$ cat src/rtl/imem_loader.sv
// Instruction-memory loader: turns a byte stream (16-bit big-endian word count, then
// big-endian 32-bit words) into word writes from address 0 upward. Holds the CPU while
// loading, pulses done on success and latches error on a bad header or checksum.
// Optional feature macro: IMEM_LOADER_CHECKSUM_EN adds a trailing XOR checksum byte.
module imem_loader #(
    parameter int unsigned ADDR_W = 8
) (
    input  logic              clk,
    input  logic              rst_n,
    input  logic              start,
    input  logic              in_valid,
    input  logic [7:0]        in_data,
    output logic              in_ready,
    output logic              mem_we,
    output logic [ADDR_W-1:0] mem_waddr,
    output logic [31:0]       mem_wdata,
    output logic              cpu_hold,
    output logic              busy,
    output logic              done,
    output logic              error,
    output logic [ADDR_W:0]   words_loaded
);

    localparam int unsigned DEPTH = 2 ** ADDR_W;

    typedef enum logic [2:0] {
        StIdle,
        StHdrHi,
        StHdrLo,
        StData,
        StWrite,
`ifdef IMEM_LOADER_CHECKSUM_EN
        StCsum,
`endif
        StDone,
        StErr
    } state_e;

    // State entered once the last word (or an empty header) has been handled.
`ifdef IMEM_LOADER_CHECKSUM_EN
    localparam state_e StFinish = StCsum;
`else
    localparam state_e StFinish = StDone;
`endif

    state_e            state_q, state_d;
    logic [15:0]       n_q, n_d;
    logic [31:0]       word_q, word_d;
    logic [1:0]        byte_cnt_q, byte_cnt_d;
    logic [ADDR_W-1:0] index_q, index_d;
    logic [ADDR_W:0]   words_q, words_d;
    logic              error_q, error_d;
    logic [ADDR_W-1:0] waddr_q, waddr_d;
    logic [31:0]       wdata_q, wdata_d;
`ifdef IMEM_LOADER_CHECKSUM_EN
    logic [7:0]        csum_q, csum_d;
`endif

    logic [15:0]       n_full;
    logic [ADDR_W:0]   idx_next;

    assign n_full   = {n_q[15:8], in_data};
    assign idx_next = (ADDR_W + 1)'(index_q) + 1'b1;

    // State and datapath registers.
    always_ff @(posedge clk or negedge rst_n) begin
        if (!rst_n) begin
            state_q    <= StIdle;
            n_q        <= '0;
            word_q     <= '0;
            byte_cnt_q <= '0;
            index_q    <= '0;
            words_q    <= '0;
            error_q    <= 1'b0;
            waddr_q    <= '0;
            wdata_q    <= '0;
`ifdef IMEM_LOADER_CHECKSUM_EN
            csum_q     <= '0;
`endif
        end else begin
            state_q    <= state_d;
            n_q        <= n_d;
            word_q     <= word_d;
            byte_cnt_q <= byte_cnt_d;
            index_q    <= index_d;
            words_q    <= words_d;
            error_q    <= error_d;
            waddr_q    <= waddr_d;
            wdata_q    <= wdata_d;
`ifdef IMEM_LOADER_CHECKSUM_EN
            csum_q     <= csum_d;
`endif
        end
    end

    // Next-state, datapath updates and handshake outputs.
    always_comb begin
        state_d    = state_q;
        n_d        = n_q;
        word_d     = word_q;
        byte_cnt_d = byte_cnt_q;
        index_d    = index_q;
        words_d    = words_q;
        error_d    = error_q;
        waddr_d    = waddr_q;
        wdata_d    = wdata_q;
`ifdef IMEM_LOADER_CHECKSUM_EN
        csum_d     = csum_q;
`endif
        in_ready   = 1'b0;
        mem_we     = 1'b0;

        case (state_q)
            StIdle, StErr: begin
                if (start) begin
                    state_d    = StHdrHi;
                    words_d    = '0;
                    error_d    = 1'b0;
                    index_d    = '0;
                    byte_cnt_d = '0;
`ifdef IMEM_LOADER_CHECKSUM_EN
                    csum_d     = '0;
`endif
                end
            end
            StHdrHi: begin
                in_ready = 1'b1;
                if (in_valid) begin
                    n_d[15:8] = in_data;
                    state_d   = StHdrLo;
                end
            end
            StHdrLo: begin
                in_ready = 1'b1;
                if (in_valid) begin
                    n_d[7:0] = in_data;
                    if (n_full == 16'd0) begin
                        state_d = StFinish;
                    end else if (32'(n_full) > DEPTH) begin
                        state_d = StErr;
                        error_d = 1'b1;
                    end else begin
                        state_d = StData;
                    end
                end
            end
            StData: begin
                in_ready = 1'b1;
                if (in_valid) begin
                    word_d     = {word_q[23:0], in_data};
                    byte_cnt_d = byte_cnt_q + 1'b1;
`ifdef IMEM_LOADER_CHECKSUM_EN
                    csum_d     = csum_q ^ in_data;
`endif
                    if (byte_cnt_q == 2'd3) begin
                        // Latch the write port here so it holds after the WRITE cycle.
                        state_d = StWrite;
                        waddr_d = index_q;
                        wdata_d = {word_q[23:0], in_data};
                    end
                end
            end
            StWrite: begin
                mem_we  = 1'b1;
                index_d = index_q + 1'b1;
                words_d = words_q + 1'b1;
                if (32'(idx_next) == 32'(n_q)) begin
                    state_d = StFinish;
                end else begin
                    state_d = StData;
                end
            end
`ifdef IMEM_LOADER_CHECKSUM_EN
            StCsum: begin
                in_ready = 1'b1;
                if (in_valid) begin
                    if (in_data == csum_q) begin
                        state_d = StDone;
                    end else begin
                        state_d = StErr;
                        error_d = 1'b1;
                    end
                end
            end
`endif
            StDone: begin
                state_d = StIdle;
            end
            default: begin
                state_d = StIdle;
            end
        endcase
    end

    // Status outputs decoded from the current state.
    always_comb begin
        cpu_hold = (state_q != StIdle);
        busy     = (state_q == StHdrHi) || (state_q == StHdrLo) ||
                   (state_q == StData) || (state_q == StWrite);
        done     = (state_q == StDone);
    end

    assign error        = error_q;
    assign mem_waddr    = waddr_q;
    assign mem_wdata    = wdata_q;
    assign words_loaded = words_q;

endmodule

$ cat config.mk
export PLATFORM = asap7
export DESIGN_NAME = imem_loader
export DESIGN_NICKNAME = d
export VERILOG_FILES = /design/src/rtl/imem_loader.sv
export SDC_FILE = /design/constraint.sdc
export NUM_CORES = 1
export LEC_CHECK = 0
export BUFFER_PORTS_ARGS = -buffer_cell BUFx4_ASAP7_75t_R
export CAP_MARGIN = 20
export CORE_ASPECT_RATIO = 1.75
export CORE_MARGIN = 2.5
export CORE_UTILIZATION = 45
export CORNER = BC
export CTS_BUF_LIST = BUFx8_ASAP7_75t_R
export DETAILED_ROUTE_END_ITERATION = 7
export GPL_ROUTABILITY_DRIVEN = 0
export PLACE_DENSITY = 0.64
export SYNTH_ARGS = -nofsm -noshare
export SYNTH_HDL_FRONTEND = slang
export SYNTH_SLANG_ARGS = --single-unit
$ cat constraint.sdc
# times in ps, capacitances in fF
create_clock -name clk -period 240 [get_ports clk]
set_input_delay 12 -clock clk [delete_from_list [all_inputs] [get_ports clk]]
set_output_delay 12 -clock clk [all_outputs]
set_load 0.5 [all_outputs]
==> qor.csv, run 1 <==
stage,metric,value,unit
global_route,overflow,0,
global_route,grt_pass1_vias,4679,
finish,num-fill-cells,880,
routing,vias,4878,
timing,whs,1.33,ps
yosys,synth_area_leaders,"DFFASRHQNx1, AO21x1, OA21x2",
cts,cts_num_sinks,103,
routing,wl_per_cell,1.94,µm
pwr,p_leak,47.5,nW
global_route,grt_pass1_wl,2420,µm
worst_setup_path,cp-start-kind,flop,
finish,diodes,0,
routing,drt_iter0_markers,140,
yosys,synth_commonest_cells,"DFFASRHQNx1, INVx1, AO21x1, NAND2x1, OA21x2",
run_status,status,"finished, final reports clean",
routing,drcViolationCount,0,
cts,cts_buffer_depth,2,
yosys,async_flop_share,100,%
floorplanning,dieWidth,14.7,µm
timing,drv_slew,0,
yosys,synth.most_common_cell,DFFASRHQNx1,
floorplanning,num_rows,62,
global_route,track_usage,5.87,%
yosys,avgSynthCellArea,0.152,µm²
worst_setup_path,worstPathArrival,218,ps
timing,min_period_over_period,95.6,%
yosys,synthesis.area,74.8,µm²
finish,utilization,56.9,%
yosys,netlist_instances,493,
yosys,synth_largest_area_cell,DFFASRHQNx1,
yosys,ys.flop_type,DFFASRHQNx1,
finish,final_cell_area,92.0,µm²
pwr,vdd_ir_drop_max,7.86,mV
global_route,grt_max_degree,39,
timing,tightest_slew,104,ps
worst_setup_path,critPathCaptureType,output pin,
floorplanning,core_area,162,µm²
timing,max_freq,4360,MHz
worst_setup_path,cp_max_fo,12,
timing,setup_violations,0,
place,post-dp-hpwl,1210,µm
yosys,synth_top_area_share,52.2,%
floorplanning,dieHeight,22.1,µm
yosys,yosys_warnings,1,
cts,insertion_delay,43,ps
finish,seq_area,39.0,µm²
finish,layout.nets,688,
pwr,p_per_area,28400,mW/mm²
cts,numCtsBuffers,9,
place,io_buffers,66,
cts,clk_pin_slew,16,ps
yosys,synth.ff_latch_count,103,
worst_setup_path,cp_data_required_time,228,ps
worst_setup_path,critPathKind,reg -> out,
routing,vias_per_cell,6.06,
timing,rsz0062_at_grt,false,
cts,htree_levels,3,
timing,hold_viol,0,
timing,min_period,230,ps
place,post_dp_cell_area,87.9,µm²
floorplanning,ios,67,
min_path,min_path_type,in -> reg,
cts,cts-resized-gates,0,
routing,wirelength,1560,µm
floorplanning,fp.dieArea,325,µm²
timing,skew,3.57,ps
finish,drive_above_1_share,31.0,%
timing,fin_setup_tns,0,ps
cts,cts_tree,done,
floorplanning,initial_utilization,46.2,%
run,drv_cap,0,
routing,ant_nets,0,
cts,clockRootBuffer,BUFx8,
finish,area_delta_synth_final,23.1,%
yosys,synth_cell_types,40,
finish,multi_input_area,29.4,µm²
routing,firstDrtPassIters,4,
timing,slew_headroom,67.6,%
yosys,yosysSeqAreaShare,52.2,%
-- registers in the layout, summed over array words and instances (netlist names) --
name          count
error             1
words_loaded      9
mem_waddr         8
n_q              16
state_q           3
byte_cnt_q        2
index_q           8
word_q           24
mem_wdata        32
-- report_power, final --
| group | internal (W) | leakage [nW] | total, W | switching [W] |
|---|---|---|---|---|
| Clock | 0.000209 | 2.01 | 0.000453 | 0.000244 |
| Combinational | 0.000625 | 34.3 | 0.00111 | 0.000487 |
| Sequential | 0.000836 | 11.2 | 0.00105 | 0.000213 |
| Total | 0.00167 | 47.5 | 0.00261 | 0.000944 |
-- logic make-up (layout without fill, tap and decap cells) --
kind of cell           after synthesis  count (layout)  synth area share, %
flip-flops                         103             103                 52.2
other                                1             103               0.0585
AND/OR/NAND/NOR                    149             149                 18.4
AO/OA/AOI/OAI                      132             132                 18.1
XOR/XNOR                            13              13                 2.83
buffers and inverters               95             181                 8.40
-- repair_timing --
item,CTS,global route
setup buffers,0,4
endpoints found under the hold margin,68,1
hold buffers,12,1
endpoints found under the setup margin,0,1
-- cells in the final DEF, fill, tap and decap left out, drive strengths merged, types with 3 or more instances in the layout --
cell       instances
OA21              42
BUF              111
OR3               11
OAI21             12
INV               68
AO21              51
AO32               3
OR4                5
XNOR2             11
AND4               7
AOI21             16
NAND3              3
NAND2             44
NOR2              28
OA211              4
DFFASRHQN        103
AND3              26
AND2              16
OR2                6
TIEHI            103
-- final timing paths --
kind | depth (start not counted) | start | end | slack, ps
worst max-delay path | 4 | state_q[2] | mem_we | 10
worst min-delay path | 3 | in_data[0] | n_q[0] | 1
worst max register to register | 7 | index_q[2] | state_q[1] | 18
worst min register to register | 1 | words_loaded[8] | words_loaded[8] | 39
max in group asynchronous | 5 | rst_n | mem_waddr[3] | 164
min in group asynchronous | 4 | rst_n | mem_wdata[23] | 8
-- metal layers --
metal | vias to the layer above | track usage, % | routed length [µm]
M3 | 215 | 13.6 | 888
M2 | 2758 | 10.8 | 497
M6 | 0 | 0 | 0
M4 | 42 | 2.26 | 133
M5 | 0 | 1.48 | 43
M7 | - | 0 | 0
M1 | 1863 | - | -
-- critical path, cell delays in order (launching register included) --
cell,delay (ps)
DFFASRHQNx1,72
OR2x2,36
INVx2,20
BUFx3,23
BUFx4,19
-- cell type report --
type                            instances  share of cell area (%)
Tap cell                              124                    3.93
Tie cell                              103                    4.90
Clock buffer                           10                    1.90
Multi-Input combinational cell        294                    32.0
Inverter                               64                    3.12
Sequential cell                       103                    42.4
Timing Repair Buffer                  101                    10.6
Clock inverter                          6                    1.13
-- metrics by stage --
step	setup slack [ps]	power [W]	std cells
after floorplan	38.2	0.00193	595
after global placement	25.1	0.00214	772
after detailed placement	22.8	0.00216	772
after CTS	2.04	0.00262	800
after global routing	2.81	0.00271	805
final	10.5	0.00261	805
(Power assumes the default switching activity.)
==> run 2, diff against run 1 <==
Settings changed: CORE_ASPECT_RATIO 1.75 to 0.6, CORE_UTILIZATION 45 to 34, PLACE_DENSITY 0.64 to 0.51.
==> run 2 against run 1 <==
Core utilization is 14 points lower. Global-route usage is 0.74 points lower. Clock skew is 0.94 ps lower. Fmax is 0.34% higher. Die area is 22% higher. Combinational power hardly changed. Clock-buffer cell count is 1 higher.
==> qor.csv, run 2 (synthesis gave the netlist of run 1 again) <==
stage,metric,value,unit,change
timing,tightest_slew,82.2,ps,was 104 ps
timing,drv_slew,0,,unchanged
place,post-dp-hpwl,1250,µm,was 1210 µm
pwr,pwr-share-comb,43.4,%,was 42.5%
finish,layout.nets,688,,unchanged
cts,cts_buffer_depth,2,,unchanged
floorplanning,initial_utilization,35.4,%,was 46.2%
worst_setup_path,critPathKind,reg -> reg,,was reg -> out
worst_setup_path,cp-startpoint,state_q[0],,was state_q[2]
timing,setup_violations,0,,unchanged
pwr,power_frac_seq,40.1,%,about the same
pwr,p_clk_share,16.5,%,was 17.3%
timing,min_period,229,ps,was 230 ps
worst_setup_path,regToRegStartpoint,state_q[0],,was index_q[2]
pwr,vdd_ir_drop_max,6.41,mV,was 7.86 mV
run,drv_cap,0,,unchanged
finish,drive_above_1_share,30.9,%,was 31.0%
floorplanning,dieHeight,16.5,µm,was 22.1 µm
global_route,grt_max_degree,40,,was 39
place,post_dp_cell_area,87.1,µm²,was 87.9 µm²
finish,largest_reg_flops,32,,unchanged
routing,drcViolationCount,0,,unchanged
worst_setup_path,cp_max_fo,18,,was 12
timing,hold_viol,0,,unchanged
floorplanning,fp.dieArea,398,µm²,was 325 µm²
place,io_buffers,66,,unchanged
finish,final_cell_area,90.4,µm²,was 92.0 µm²
finish,utilization,42.9,%,was 56.9%
routing,wirelength,1650,µm,was 1560 µm
cts,htree_levels,3,,unchanged
timing,skew,2.63,ps,was 3.57 ps
cts,cts_tree,done,,unchanged
min_path,min_path_type,in -> reg,,unchanged
pwr,p_leak,47.9,nW,was 47.5 nW
routing,drt_iter0_markers,164,,was 140
timing,max_freq,4370,MHz,was 4360 MHz
floorplanning,core_area,211,µm²,was 162 µm²
timing,slew_headroom,74.3,%,was 67.6%
cts,cts_num_sinks,103,,unchanged
worst_setup_path,worstPathArrival,258,ps,was 218 ps
timing,whs,3.11,ps,was 1.33 ps
global_route,track_usage,5.13,%,was 5.87%
global_route,grt_pass1_vias,4541,,was 4679
cts,clk_pin_slew,14,ps,was 16 ps
floorplanning,dieWidth,24.1,µm,was 14.7 µm
finish,area_delta_synth_final,20.9,%,was 23.1%
finish,most-common-layout-cells,"DFFASRHQNx1, TIEHIx1, BUFx4",,unchanged
floorplanning,num_rows,41,,was 62
finish,num-fill-cells,1084,,was 880
worst_setup_path,cp-start-kind,flop,,unchanged
cts,clockRootBuffer,BUFx8,,unchanged
worst_setup_path,cp_data_required_time,269,ps,was 228 ps
cts,numCtsBuffers,9,,unchanged
routing,firstDrtPassIters,3,,was 4
routing,vias_per_cell,6.62,,was 6.06
worst_setup_path,critPathCaptureType,flop,,was output pin
min_path,min-delay-start,in_data[1],,was in_data[0]
routing,wl_per_cell,2.17,µm,was 1.94 µm
routing,vias,5048,,was 4878
cts,insertion_delay,43,ps,about the same
timing,min_period_over_period,95.3,%,was 95.6%
pwr,switching_share,35.4,%,was 36.1%
global_route,grt_pass1_wl,2580,µm,was 2420 µm
pwr,p_per_area,28800,mW/mm²,was 28400 mW/mm²
global_route,overflow,0,,unchanged
pwr,p_int,0.00168,W,was 0.00167 W
routing,ant_nets,0,,unchanged
timing,rsz0062_at_grt,false,,unchanged
pwr,switchingPower,0.000923,W,was 0.000944 W
run_status,status,"finished, final reports clean",,unchanged
floorplanning,ios,67,,unchanged
timing,fin_setup_tns,0,ps,unchanged
finish,diodes,0,,unchanged
run 2: metrics by stage:
step | power (W) | instances | setup slack, ps
final | 0.00260 | 762 | 11.3
after global routing | 0.00271 | 762 | 3.63
after CTS | 0.00261 | 759 | 3.79
after detailed placement | 0.00217 | 733 | 8.29
after global placement | 0.00217 | 733 | 16.6
after floorplan | 0.00193 | 595 | 38.2
run 2: path summary, 6_finish.rpt:
kind | end | slack [ps] | cells past startpoint
worst max-delay path | mem_wdata[4] | 11 | 6
worst min-delay path | n_q[1] | 3 | 3
worst max register to register | mem_wdata[4] | 11 | 6
worst min register to register | words_loaded[8] | 38 | 1
max in group asynchronous | mem_wdata[24] | 170 | 4
min in group asynchronous | words_loaded[1] | 5 | 3
run 2: layout make-up:
type	instances	area [µm²]	area share, %
tap	82	2.39	2.64
multi-input combinational	294	29.5	32.6
inverter	64	2.89	3.19
clock buffer	11	1.92	2.13
tie	103	4.51	4.98
clock inverter	4	0.262	0.290
timing repair buffer	101	9.91	11.0
sequential	103	39.0	43.2
run 2: power groups by stage:
stage | registers, W | logic (W) | clock network, W
6_report | 0.00104 | 0.00113 | 0.000429
5_1_grt | 0.00106 | 0.00119 | 0.000457
4_1_cts | 0.00105 | 0.00112 | 0.000440
3_5_place_dp | 0.00106 | 0.00112 | 0
3_3_place_gp | 0.00106 | 0.00111 | 0
2_1_floorplan | 0.000991 | 0.000939 | 0
run 2: what timing repair did:
item | 4_1_cts | 5_1_grt
endpoints found under the hold margin | 70 | 1
gates resized for setup | 1 | 2
setup endpoints to repair | 1 | 9
hold buffers | 11 | 1
setup buffers | 0 | 2
run 2: per-layer routing:
metal  global-route usage [%]  up-vias  wire length, µm
M1                          -     1862                -
M2                       13.2     2907              774
M3                       8.39      230              672
M4                       2.32       49              146
M5                       1.40        0               58
M6                          0        0                0
M7                          0        -                0
run 2: worst max-delay path, cell delays in order (launching register included):
cell	delay, ps
DFFASRHQNx1	59
INVx2	18
AND3x1	28
BUFx6f	20
AND2x2	34
NAND2x2	29
AO21x1	18
